`src/rtl/cu_pkg.sv`:
```
// Shared types for the multi-cycle control unit: states, opcodes,
// ALU select codes, field widths, and the output decode helpers.
package cu_pkg;

  localparam int PC_W  = 7;
  localparam int IR_W  = 16;
  localparam int DA_W  = 8;
  localparam int RA_W  = 4;
  localparam int SEL_W = 3;

  typedef enum logic [3:0] {
    S_INIT     = 4'd0,
    S_FETCH    = 4'd1,
    S_DECODE   = 4'd2,
    S_LOAD_A   = 4'd3,
    S_LOAD_B   = 4'd4,
    S_STORE    = 4'd5,
    S_ALU_EXEC = 4'd6,
    S_HALT     = 4'd7
  } state_t;

  typedef enum logic [3:0] {
    OP_NOOP  = 4'h0,
    OP_STORE = 4'h1,
    OP_LOAD  = 4'h2,
    OP_ADD   = 4'h3,
    OP_SUB   = 4'h4,
    OP_HALT  = 4'h5,
    OP_XOR   = 4'h6,
    OP_OR    = 4'h7,
    OP_AND   = 4'h8,
    OP_INC   = 4'h9,
    OP_PASS  = 4'hA
  } opcode_t;

  localparam logic [SEL_W-1:0] ALU_NONE = 3'b000;
  localparam logic [SEL_W-1:0] ALU_ADD  = 3'b001;
  localparam logic [SEL_W-1:0] ALU_SUB  = 3'b010;
  localparam logic [SEL_W-1:0] ALU_PASS = 3'b011;
  localparam logic [SEL_W-1:0] ALU_XOR  = 3'b100;
  localparam logic [SEL_W-1:0] ALU_OR   = 3'b101;
  localparam logic [SEL_W-1:0] ALU_AND  = 3'b110;
  localparam logic [SEL_W-1:0] ALU_INC  = 3'b111;

  typedef struct packed {
    logic             ir_ld;
    logic [DA_W-1:0]  d_addr;
    logic             d_wr;
    logic             rf_s;
    logic [RA_W-1:0]  rf_w_addr;
    logic             rf_w_en;
    logic [RA_W-1:0]  rf_ra_addr;
    logic [RA_W-1:0]  rf_rb_addr;
    logic [SEL_W-1:0] alu_sel;
    logic             halted;
  } cu_out_t;

  function automatic logic [SEL_W-1:0] alu_sel_of(
    input logic [3:0] op
  );
    logic [SEL_W-1:0] sel;
    sel = ALU_NONE;
    case (op)
      OP_ADD:  sel = ALU_ADD;
      OP_SUB:  sel = ALU_SUB;
      OP_PASS: sel = ALU_PASS;
      OP_XOR:  sel = ALU_XOR;
      OP_OR:   sel = ALU_OR;
      OP_AND:  sel = ALU_AND;
      OP_INC:  sel = ALU_INC;
      default: sel = ALU_NONE;
    endcase
    return sel;
  endfunction

  function automatic cu_out_t outs_of(
    input state_t          s,
    input logic [IR_W-1:0] ir
  );
    cu_out_t o;
    o = '0;
    case (s)
      S_FETCH: o.ir_ld = 1'b1;
      S_LOAD_A: begin
        o.d_addr = ir[11:4];
        o.rf_s   = 1'b1;
      end
      S_LOAD_B: begin
        o.d_addr    = ir[11:4];
        o.rf_s      = 1'b1;
        o.rf_w_en   = 1'b1;
        o.rf_w_addr = ir[3:0];
      end
      S_STORE: begin
        o.d_addr     = ir[7:0];
        o.rf_ra_addr = ir[11:8];
        o.d_wr       = 1'b1;
      end
      S_ALU_EXEC: begin
        o.rf_ra_addr = ir[11:8];
        o.rf_rb_addr = ir[7:4];
        o.rf_w_addr  = ir[3:0];
        o.rf_w_en    = 1'b1;
        o.alu_sel    = alu_sel_of(ir[15:12]);
      end
      S_HALT: o.halted = 1'b1;
      default: o = '0;
    endcase
    return o;
  endfunction

endpackage

```
`src/rtl/program_counter.sv`:
```
// 7-bit instruction address counter; wraps 127 -> 0 silently.
// Ports: Clk, Reset (sync), Clr (sync clear), Up (increment), Addr.
module program_counter
  import cu_pkg::*;
(
  input  logic            Clk,
  input  logic            Reset,
  input  logic            Clr,
  input  logic            Up,
  output logic [PC_W-1:0] Addr
);

  always_ff @(posedge Clk) begin
    if (Reset || Clr)
      Addr <= '0;
    else if (Up)
      Addr <= Addr + 1'b1;
  end

endmodule

```
`src/rtl/control_unit.sv`:
```
// Multi-cycle Moore control unit: fetch/decode/execute sequencing
// for a 16-bit ISA; strobes and addresses are registered.
// Ports: Clk, Reset (sync), IR_In in; PC_Addr, IR_Ld, D_Addr,
// D_Wr, RF_s, RF_* addr/en, ALU_Sel, State, Halted out.
// Build option CU_TRAP_ILLEGAL_EN: undefined opcodes halt.
module control_unit
  import cu_pkg::*;
(
  input  logic             Clk,
  input  logic             Reset,
  input  logic [IR_W-1:0]  IR_In,
  output logic [PC_W-1:0]  PC_Addr,
  output logic             IR_Ld,
  output logic [DA_W-1:0]  D_Addr,
  output logic             D_Wr,
  output logic             RF_s,
  output logic [RA_W-1:0]  RF_W_Addr,
  output logic             RF_W_En,
  output logic [RA_W-1:0]  RF_Ra_Addr,
  output logic [RA_W-1:0]  RF_Rb_Addr,
  output logic [SEL_W-1:0] ALU_Sel,
  output logic [3:0]       State,
  output logic             Halted
);

  state_t          state, nxt;
  logic [IR_W-1:0] ir, ir_nxt;
  cu_out_t         outs;

  always_comb begin
    nxt    = state;
    ir_nxt = ir;
    unique case (state)
      S_INIT:  nxt = S_FETCH;
      S_FETCH: begin
        nxt    = S_DECODE;
        ir_nxt = IR_In;
      end
      S_DECODE: begin
        case (ir[15:12])
          OP_NOOP:  nxt = S_FETCH;
          OP_LOAD:  nxt = S_LOAD_A;
          OP_STORE: nxt = S_STORE;
          OP_HALT:  nxt = S_HALT;
          OP_ADD, OP_SUB, OP_XOR, OP_OR,
          OP_AND, OP_INC, OP_PASS:
            nxt = S_ALU_EXEC;
`ifdef CU_TRAP_ILLEGAL_EN
          default:  nxt = S_HALT;
`else
          default:  nxt = S_FETCH;
`endif
        endcase
      end
      S_LOAD_A:   nxt = S_LOAD_B;
      S_LOAD_B:   nxt = S_FETCH;
      S_STORE:    nxt = S_FETCH;
      S_ALU_EXEC: nxt = S_FETCH;
      S_HALT:     nxt = S_HALT;
      default:    nxt = S_INIT;
    endcase
  end

  // Outputs are decoded from the upcoming state so they
  // appear registered yet aligned with the state they describe.
  always_ff @(posedge Clk) begin
    if (Reset) begin
      state <= S_INIT;
      ir    <= '0;
      outs  <= '0;
    end else begin
      state <= nxt;
      ir    <= ir_nxt;
      outs  <= outs_of(nxt, ir_nxt);
    end
  end

  program_counter u_pc (
    .Clk   (Clk),
    .Reset (Reset),
    .Clr   (state == S_INIT),
    .Up    (state == S_FETCH),
    .Addr  (PC_Addr)
  );

  assign State      = state;
  assign IR_Ld      = outs.ir_ld;
  assign D_Addr     = outs.d_addr;
  assign D_Wr       = outs.d_wr;
  assign RF_s       = outs.rf_s;
  assign RF_W_Addr  = outs.rf_w_addr;
  assign RF_W_En    = outs.rf_w_en;
  assign RF_Ra_Addr = outs.rf_ra_addr;
  assign RF_Rb_Addr = outs.rf_rb_addr;
  assign ALU_Sel    = outs.alu_sel;
  assign Halted     = outs.halted;

endmodule

```
`config.mk`:
```
export PLATFORM = asap7
export DESIGN_NAME = control_unit
export DESIGN_NICKNAME = d
export VERILOG_FILES = /design/src/rtl/cu_pkg.sv /design/src/rtl/program_counter.sv /design/src/rtl/control_unit.sv
export SDC_FILE = /design/constraint.sdc
export NUM_CORES = 1
export LEC_CHECK = 0
export ABC_AREA = 1
export BUFFER_PORTS_ARGS = -buffer_cell BUFx2_ASAP7_75t_R
export CAP_MARGIN = 20
export CORE_AREA = 1 1 12.3 12.5
export CORNER = BC
export DETAILED_ROUTE_END_ITERATION = 6
export DIE_AREA = 0 0 13.3 13.5
export HOLD_SLACK_MARGIN = 6.0
export PLACE_DENSITY_LB_ADDON = 0.12
export REMOVE_ABC_BUFFERS = 1
export SLEW_MARGIN = 10
export SYNTH_ARGS = -nofsm -noshare
export SYNTH_HDL_FRONTEND = slang
export SYNTH_HIERARCHICAL = 1
export SYNTH_MINIMUM_KEEP_SIZE = 0
export SYNTH_SLANG_ARGS = --single-unit
```
`constraint.sdc`:
```
# times in ps, capacitances in fF
create_clock -name Clk -period 445 [get_ports Clk]
set_input_delay 44.5 -clock Clk [delete_from_list [all_inputs] [get_ports Clk]]
set_output_delay 44.5 -clock Clk [all_outputs]
set_load 2 [all_outputs]
```
# After elaboration in Yosys (flattened, before gate mapping)
# Memories as Yosys holds them, arrays and structs flattened. A register that Yosys moved wholly into a read port is not among the register bits.
# Cells that the tools add are included.
[word_totals]
ff_bits = 55
romBits = 48
inputBits = 18
wordCells = 57
memories = 1
[mem_list]
columns = ["name", "depth", "width", "rd", "rd_clocked_by_memory_dff", "wr", "line", "source"]
rows = [
  ["(name not given)", 16, 3, 1, 1, 0, "control_unit.sv:40", "case (ir[15:12])"],
]
[classes]
n_addsub = 1
n_eq_ne = 20
mux = 10
bitwise = 3
n_reduce_logical = 9
[op_table]
columns = ["op", "count"]
rows = [
  ["equality test 4 x 3 -> 1 bit, second input constant", 11],
  ["case mux 3 bit (7 select lines)", 1],
  ["case mux 4 bit (5 select lines)", 1],
  ["equality test 4 x 2 -> 1 bit, second input constant", 4],
  ["two-way mux 16 bit", 1],
  ["case mux 8 bit (2 select lines)", 1],
  ["equality test 4 bit, second input constant", 3],
  ["OR reduction 2 bit", 6],
  ["equality test 4 x 1 -> 1 bit, second input constant", 2],
  ["adder 7 x 1 -> 7 bit, second input constant", 1],
  ["two-way mux 1 bit", 5],
  ["logical NOT 4 bit", 1],
  ["two-way mux 4 bit", 1],
  ["OR reduction 4 bit", 1],
  ["NOT 1 bit", 3],
  ["logical OR 1 bit", 1],
]

# Depth between registers and ports, before layout
# Gate-level depths: netlist of the first run.
[depth]
word_depth = 7
depth_mapped = 10
ltp_nobuf = 9

# Modules after synthesis
# Netlist of the first run, hierarchy kept.
[modules_own_cells]
columns = ["module", "instances", "cells_each", "area_each_um2"]
rows = [
  ["control_unit", 1, 260, 32.134],
  ["program_counter", 1, 41, 5.307],
]

# Worst setup path before layout of the first run
# Ideal clock, no wire load.
[synth_timing]
path_kind = "register -> register"
start = "reg state[2], in the netlist State[2]"
end = "reg outs (netlist bit D_Addr[0])"
setup_time_ps = 12.3
arrival_ps = 206.1
t_required_ps = 432.7
path_slack_ps = 226.6
path_stages_with_launch = 10
path_cell_list = "DFFHQNx1 -> INVx2 -> OAI21x1 -> AND2x2 -> INVx1 -> NOR2x1 -> OA21x2 -> BUFx6f -> AOI21x1 -> NOR2x1"
[synth_via]
elab_chain_cells = 6
word_cells_on_any_way = 16
[synth_rtl]
columns = ["item", "line", "source"]
rows = [
  ["start: declaration", "control_unit.sv:26", "state_t state, nxt;"],
  ["start signal: assignment", "control_unit.sv:72", "state <= nxt;"],
  ["equality test 4 x 3 -> 1 bit / logical NOT 4 bit (equally long branches)", "control_unit.sv:33", "unique case (state)"],
  ["OR reduction 4 bit (no line)", "--", ""],
  ["case mux 4 bit (5 select lines)", "control_unit.sv:33", ""],
  ["equality test 4 x 3 -> 1 bit / equality test 4 x 2 -> 1 bit (equally long branches)", "cu_pkg.sv:82", "case (s)"],
  ["OR reduction 2 bit (no line)", "--", ""],
  ["case mux 8 bit (2 select lines) *", "cu_pkg.sv:82", ""],
  ["end signal: assignment", "control_unit.sv:74", "outs <= outs_of(nxt, ir_nxt);"],
  ["end: declaration", "control_unit.sv:28", "cu_out_t outs;"],
]
# Mark *: on every way between the ends. The rest lies on a longest branch, timed or not.
# A chain may end at the register's enable or synchronous reset.

# Worst setup path after layout of the first run
[layout_timing]
start = "reg state[0], in the netlist State[0]"
end = "reg outs (netlist bit D_Addr[7])"
# The elaborated chain is that of the path after synthesis.

==> flow_summary.yaml, run 1 <==
run_status:
  status: "complete, no violations"
critical_path:
  reg2reg_to: "D_Addr[7]"
  crit_chain: "INVx6, NAND3x2, INVx1, OR2x2, OAI21x1, AND2x2, AOI21x1, NOR2x1"
  crit_required_ps: 480
  critical_path_buf_inv_count: 2
  r2r_slack_ps: 163
  timing.rr.start: "State[0]"
  path_delay_family: "simple AND/OR/NAND/NOR gates"
  cp-start-kind: "register"
  r2r_cells: 8
  crit_type: "register to register"
  cp_slowest_cell: "DFFHQNx1"
  crit_fanout: 21
  cpPeakStageDelay_ps: 79
  cp.arrival_ps: 317
  crit_path_end_kind: "register"
min_path:
  worstHoldPathCells: 3
  hp-class: "primary input to register"
  hold_start: "IR_In[13]"
  min_delay_worst_endpoint: "ir[13]"
timing:
  min_period_over_period: 0.6337
  hold_violations: 0
  max_freq_ghz: 3.546
  fin_crit_ps: 282.0
  setup_ws_ps: 163.0
  relSlewSlack: 0.5727
  slew_violations: 0
  skew_ps: 2.358
  finalSetupTns_ps: 0
  worst_pin_slew_ps: 136.7
  rsz0062_at_grt: "no"
  setup_viol: 0
grt:
  grt_max_degree: 22
  grt_use_total: 0.04790
  grt_pass1_wl_um: 1068
  grt_overflow_total: 0
  grt_pass1_vias: 2265
route:
  ant_nets: 0
  drtPass1Iterations: 2
  viasPerCell: 5.096
  drt_iter0_markers: 15
  wirelength_um: 638
  wl_per_cell_um: 1.430
  vias: 2273
  drc: 0
power_and_ir_drop:
  swShare: 0.3025
  p_clk_frac: 0.344
  pwr-share-comb: 0.216
  p_leak_nw: 26.77
  p_sw_uw: 151.0
  ir_drop_mv: 3.630
  power_frac_seq: 0.440
  p_int_uw: 348.2
  pwr_density_cell_nw_per_um2: 11150
clocking:
  postCtsSetupRepairBufs: 0
  tritoncts: "built"
  worstSkewPairLatency_ps: 46
  cts.sinks: 57
  cts_buffer_depth: 2
  clkTransAtPathRegs_ps: 15
  htree_levels: 3
  ctsResizeCount: 0
  cts_hold_buf: 0
  cts_made_buffers: 9
  cts_root_buf: "BUFx4"
layout:
  final_common_cell: "INVx1"
  fin_nets: 376
  post-route-util: 0.3515
  area_delta_synth_final_pct: 19.59
  n_antenna_cell: 0
  final_cell_mix: "62 x INVx1, 57 x DFFHQNx1, 55 x BUFx2"
  final_cells: 446
  fill_cells: 637
  drive_gt1_frac: 0.3453
floorplanning:
  start_util: 0.2940
  die_w_um: 13.30
  fp.dieArea_um2: 179.6
  core.rowCount: 42
  chipHeight_um: 13.50
  core-area_um2: 127.4
  pin_count: 57
yosys:
  ys_ff_latch: 57
  syn-mean-instance-area_um2: 0.1244
  synth_cell_types: 23
  synthCells: 301
  yosysWarnings: 33
  yosysTopAreaCell: "DFFHQNx1"
  synth.cell_area_um2: 37.44
  synth_top_area_frac: 0.4439
  seq_area_frac_synth: 0.4439
  synthTopCellsByArea: "DFFHQNx1 44%, NOR2x1 9.3%, AND2x2 7.7%, INVx1 7.2%, OAI21x1 6.9%"
placed_design:
  place_congestion: 0.4939
  dp_hpwl_um: 496.6
  pre_cts_ws_ps: 157.6
  dp_cells: 431
  port_buffers: 55
run:
  cap_viol_max_count: 0
==> flip-flops by register name (all words and copies together), names as in the netlist, named ones only <==
name        cells
RF_W_Addr       4
D_Addr          8
State           3
RF_Rb_Addr      4
u_pc/Addr       7
RF_Ra_Addr      4
ir             16
D_Wr            1
ALU_Sel         3
Halted          1
RF_W_En         1
IR_Ld           1
RF_s            1
==> cells by family (layout without fill, tap and decap cells) <==
kind of cell | Yosys count | in the layout | share of synthesized area
simple gates | 113 | 113 | 0.2889
other cells | 1 | 1 | 0.001168
compound gates | 55 | 55 | 0.1585
buf+inv | 75 | 136 | 0.1075
flops | 57 | 57 | 0.4439
==> worst max-delay path by stage <==
stage,cells after the start,slack (ps),to,startpoint
floorplan,8,177,u_pc/Addr[5],State[0]
finish,8,163,D_Addr[7],State[0]
global placement,8,162,u_pc/Addr[5],State[0]
global route,8,147,u_pc/Addr[4],State[0]
CTS,8,160,D_Addr[7],State[0]
detailed placement,8,158,u_pc/Addr[5],State[0]
==> synth_stat cells (all sizes together) <==
library cell	count
OR2	5
INV	66
NOR2	42
TIELO	1
DFFHQN	57
OA21	7
AND2	33
AOI21	13
NOR3	3
NAND3	2
NAND2	15
AO21	13
OAI21	22
AND3	13
BUF	9
==> area by class of cell <==
| class | instances | area (µm²) | share of cell area |
|---|---|---|---|
| inverters | 66 | 3.033 | 0.06773 |
| multi-input cells | 168 | 16.75 | 0.3741 |
| repair buffers | 55 | 4.010 | 0.08955 |
| clock inverters | 3 | 0.2479 | 0.005536 |
| clock buffers | 12 | 1.618 | 0.03614 |
| well taps | 84 | 2.449 | 0.05471 |
| flip-flops and latches | 57 | 16.62 | 0.3712 |
| tie cells | 1 | 0.04374 | 0.0009769 |
==> power by group through the flow <==
stage	clock (mW)	combinational, mW	sequential (mW)
detailed placement	0	0.109	0.226
floorplan	0	0.0917	0.226
global route	0.182	0.115	0.220
global placement	0	0.110	0.226
finish	0.172	0.108	0.220
CTS	0.176	0.110	0.220
==> worst min-delay path: stages <==
cell and delay [ps]:
BUFx2 12, OAI21x1 12, NOR2x1 7
==> metrics by stage <==
step / cell area (µm²) / total power [mW] / hold WS (ps)
global route: 44.78 / 0.5168 / 17.67
global placement: 42.91 / 0.3361 / 47.22
detailed placement: 42.91 / 0.3358 / 46.62
finish: 44.78 / 0.4993 / 19.26
CTS: 44.78 / 0.5050 / 18.07
floorplan: 36.45 / 0.3174 / 40.87
==> routing by layer <==
layer / vias to the layer above / track usage / share of wire / routed length [µm]
M1: 1012 / - / - / -
M2: 1114 / 0.1096 / 0.45 / 284
M3: 102 / 0.08358 / 0.43 / 273
M4: 45 / 0.01566 / 0.064 / 41
M5: 0 / 0.02856 / 0.061 / 39
M6: 0 / 0 / 0 / 0
M7: - / 0 / 0 / 0
Note: power is estimated with default switching activity, not from simulation.
==> inputs of run 2 (changes only) <==
==> constraint.sdc (replaced) <==
# times in ps, capacitances in fF
create_clock -name Clk -period 260 [get_ports Clk]
set_input_delay 26 -clock Clk [delete_from_list [all_inputs] [get_ports Clk]]
set_output_delay 26 -clock Clk [all_outputs]
set_load 2 [all_outputs]
==> flow_summary.yaml, run 2 (synthesized netlist as in run 1, its figures left out) <==
power_and_ir_drop:
  ir_drop_mv: 8.629
  p_int_uw: 652.9
  power_frac_seq: 0.408
  totalPowerFinal_uw: 914.7
  p_sw_uw: 261.8
  pwr_density_cell_nw_per_um2: 19970
  p_clk_frac: 0.380
  p_leak_nw: 27.70
  pwr-share-comb: 0.211
  swShare: 0.2862
timing:
  relSlewSlack: 0.7989
  rsz0062_at_grt: "no"
  slew_violations: 0
  finalSetupTns_ps: 0
  min_period_over_period: 0.8794
  holdWs_ps: 9.541
  worst_pin_slew_ps: 64.35
  skew_ps: 2.305
  fin_crit_ps: 228.7
  setup_viol: 0
  hold_violations: 0
  max_freq_ghz: 4.373
min_path:
  hp-class: "primary input to register"
  worstHoldPathCells: 4
  min_delay_worst_endpoint: "ir[9]"
  hold_start: "IR_In[9]"
grt:
  grt_max_degree: 15
  grt_overflow_total: 0
  grt_use_total: 0.04962
  grt_pass1_wl_um: 1100
  grt_pass1_vias: 2392
clocking:
  cts_buffer_depth: 2
  ctsResizeCount: 0
  worstSkewPairLatency_ps: 45
  cts_root_buf: "BUFx4"
  postCtsSetupRepairBufs: 0
  cts.sinks: 57
  htree_levels: 3
  tritoncts: "built"
  cts_made_buffers: 9
  clkTransAtPathRegs_ps: 15
route:
  ant_nets: 0
  vias: 2301
  wl_per_cell_um: 1.460
  viasPerCell: 5.068
  drc: 0
  drt_iter0_markers: 51
  drtPass1Iterations: 2
  wirelength_um: 663
layout:
  largest_register: "ir"
  final_common_cell: "INVx1"
  final_cell_mix: "62 x INVx1, 59 x BUFx2, 57 x DFFHQNx1"
  drive_gt1_frac: 0.3595
  n_antenna_cell: 0
  largest_register_ffs: 16
  area_delta_synth_final_pct: 22.35
  fin_nets: 383
  final_cell_area_um2: 45.81
critical_path:
  reg2reg_to: "D_Addr[4]"
  crit_required_ps: 295
  r2r_slack_ps: 31
  crit_fanout: 14
  cp.arrival_ps: 264
  crit_path_end_kind: "register"
  timing.rr.start: "State[0]"
  crit_type: "register to register"
  r2r_cells: 9
  cp-start-kind: "register"
  worstSetupStartpoint: "State[0]"
floorplanning:
  chipHeight_um: 13.50
  die_w_um: 13.30
  fp.dieArea_um2: 179.6
  core-area_um2: 127.4
  pin_count: 57
  core.rowCount: 42
  start_util: 0.2940
run:
  cap_viol_max_count: 0
placed_design:
  dp_hpwl_um: 513.6
  place_congestion: 0.4933
  placed_area_um2: 43.32
  port_buffers: 55
run_status:
  status: "complete, no violations"
==> run 2: stage by stage <==
stage                     setup slack (ps)  utilization  std cells
after floorplan                     -8.314            -        292
after global placement               30.73       0.3401        435
after detailed placement             26.73       0.3401        435
after CTS                            30.01       0.3597        454
after global routing                 17.80       0.3597        454
final                                31.34       0.3597        454
==> run 2: layout make-up <==
cell class,instances,area [µm²]
fill,674,81.56
inverter,66,3.033
clock buffer,14,2.129
clock inverter,2,0.1458
multi-input combinational,168,16.75
tap,84,2.449
timing repair buffer,62,4.636
tie,1,0.04374
sequential,57,16.62
==> run 2: critical path: stages (launching register included) <==
cell      delay, ps
DFFHQNx1         57
INVx6            11
NAND3x2          19
INVx1            33
BUFx6f           26
NOR2x1            9
AO21x1           22
AND2x2           20
AOI21x1           7
NOR2x1            9
==> run 2: routing by layer <==
layer / up-vias / wire [µm] / part of all wire / track usage
M1: 1027 / - / - / -
M2: 1148 / 297 / 0.45 / 0.1118
M3: 80 / 289 / 0.44 / 0.08892
M4: 46 / 38 / 0.057 / 0.01941
M5: 0 / 38 / 0.057 / 0.02508
M6: 0 / 0 / 0 / 0
M7: - / 0 / 0 / 0
==> run 2: repair_timing <==
item	in CTS	in global routing
hold buffers	3	0
endpoints found under the setup margin	0	0
hold endpoints to repair	5	0
==> run 2: worst max path at each step <==
| stage | cells after the start | slack [ps] | to |
|---|---|---|---|
| floorplan | 8 | -8 | u_pc/Addr[5] |
| global placement | 8 | 31 | D_Addr[4] |
| detailed placement | 8 | 27 | D_Addr[4] |
| CTS | 9 | 30 | D_Addr[4] |
| global route | 9 | 18 | D_Addr[4] |
| finish | 9 | 31 | D_Addr[4] |
==> run 2: power groups by stage <==
stage               clock network [mW]  logic (mW)  registers (mW)
floorplan                            0       0.157           0.386
global placement                     0       0.193           0.385
detailed placement                   0       0.194           0.385
CTS                              0.355       0.196           0.374
global route                     0.365       0.206           0.374
finish                           0.348       0.193           0.374
==> inputs of run 3 (changes only) <==
--- a/config.mk
+++ b/config.mk
@@ -10,6 +10,7 @@
 export CAP_MARGIN = 20
 export CORE_AREA = 1 1 12.3 12.5
 export CORNER = BC
+export CTS_BUF_LIST = BUFx4_ASAP7_75t_R BUFx8_ASAP7_75t_R
 export DETAILED_ROUTE_END_ITERATION = 6
 export DIE_AREA = 0 0 13.3 13.5
 export HOLD_SLACK_MARGIN = 6.0
==> flow_summary.yaml, run 3 (synthesized netlist as in run 1, its figures left out) <==
floorplanning:
  pin_count: 57
  chipHeight_um: 13.50
  core-area_um2: 127.4
  start_util: 0.2940
  die_w_um: 13.30
  fp.dieArea_um2: 179.6
  core.rowCount: 42
run:
  cap_viol_max_count: 0
clocking:
  worstSkewPairLatency_ps: 45
  ctsResizeCount: 0
  cts_made_buffers: 9
  cts.sinks: 57
  clkTransAtPathRegs_ps: 15
  cts_buffer_depth: 2
  tritoncts: "built"
  htree_levels: 3
  cts_root_buf: "BUFx4"
route:
  drt_iter0_markers: 48
  drtPass1Iterations: 3
  wl_m4_um: 38
  vias: 2310
  drc: 0
  wirelength_um: 664
  wl_m2_um: 298
  wl_m3_um: 289
  wl_per_cell_um: 1.463
  viasPerCell: 5.088
  ant_nets: 0
run_status:
  status: "complete, no violations"
grt:
  grt_use_total: 0.04958
  grt_pass1_wl_um: 1099
  grt_overflow_total: 0
  grt_pass1_vias: 2400
  grt_max_degree: 15
timing:
  rsz0062_at_grt: "no"
  hold_violations: 0
  fin_crit_ps: 228.3
  max_freq_ghz: 4.380
  worst_pin_slew_ps: 64.59
  setup_viol: 0
  slew_violations: 0
  skew_ps: 2.353
  min_period_over_period: 0.8782
  relSlewSlack: 0.7982
critical_path:
  crit_fanout: 14
  cp.arrival_ps: 264
  crit_required_ps: 295
  crit_path_end_kind: "register"
  crit_type: "register to register"
  cp-start-kind: "register"
placed_design:
  place_congestion: 0.4933
  dp_cells: 435
  dp_hpwl_um: 513.6
  port_buffers: 55
layout:
  n_antenna_cell: 0
  multi_input_area_um2: 16.75
  largest_register: "ir"
  final_common_cell: "INVx1"
  fin_nets: 383
  area_delta_synth_final_pct: 20.09
  final_cell_mix: "62 x INVx1, 58 x BUFx2, 57 x DFFHQNx1"
  fill_cells: 678
  drive_gt1_frac: 0.3595
  seq_area_um2: 16.62
  post-route-util: 0.3530
  largest_register_ffs: 16
  final_cells: 454
power_and_ir_drop:
  ir_drop_mv: 5.559
  p_leak_nw: 26.75
  pwr_density_cell_nw_per_um2: 17720
  totalPowerFinal_uw: 796.7
min_path:
  hp-class: "primary input to register"
## run 3: cell count changes in the layout (fill, tap and decap cells not counted)
cell    before  now
INVx4        1    2
BUFx2       59   58
INVx2        2    5
BUFx12       3    0
BUFx4        9   10
BUFx24       1    0
## run 3: where the power goes
group / switching [mW] / leakage [nW] / internal [mW]
sequential: 0.0118 / 9.32 / 0.362
combinational: 0.121 / 16.4 / 0.0719
clock: 0.129 / 1.02 / 0.101
total: 0.262 / 26.8 / 0.535
## run 3: worst paths after layout
path,cells past startpoint,from,endpoint,slack (ps)
worst max-delay path,9,State[0],D_Addr[4],32
worst min-delay path,4,IR_In[9],ir[9],9
worst max register to register,9,State[0],D_Addr[4],32
worst min register to register,1,u_pc/Addr[4],u_pc/Addr[4],46
## run 3: area by class of cell
type / instances / share of cell area
Sequential cell: 57 / 0.3696
Inverter: 66 / 0.06744
Timing Repair Buffer: 62 / 0.1031
Clock buffer: 10 / 0.02270
Tie cell: 1 / 0.0009728
Tap cell: 84 / 0.05447
Multi-Input combinational cell: 168 / 0.3726
Clock inverter: 6 / 0.009079
## run 3: critical path, cell delays in order, from the launching register on
cell and delay [ps]:
DFFHQNx1 57, INVx6 11, NAND3x2 19, INVx1 33, BUFx6f 26, NOR2x1 9
AO21x1 22, AND2x2 20, AOI21x1 7, NOR2x1 9
## run 3: repair_timing
action / 4_1_cts / 5_1_grt
setup endpoints to repair: 0 / 0
setup buffers: 0 / 0
hold buffers: 3 / 0
hold endpoints to repair: 5 / 0
## run 3: metrics by stage
step	worst slack, ps	TNS [ps]	area (µm²)	hold slack, ps
2_1_floorplan	-8.314	-33.66	36.45	22.37
3_3_place_gp	30.73	0	43.32	46.77
3_5_place_dp	26.73	0	43.32	46.65
4_1_cts	29.80	0	44.96	8.179
5_1_grt	18.18	0	44.96	7.973
6_report	31.68	0	44.96	9.447
## run 3: per-layer routing
| layer | global-route usage | vias up | part of all wire |
|---|---|---|---|
| M1 | - | 1027 | - |
| M2 | 0.1118 | 1155 | 0.45 |
| M3 | 0.08875 | 82 | 0.44 |
| M4 | 0.01941 | 46 | 0.057 |
| M5 | 0.02508 | 0 | 0.056 |
| M6 | 0 | 0 | 0 |
| M7 | 0 | - | 0 |
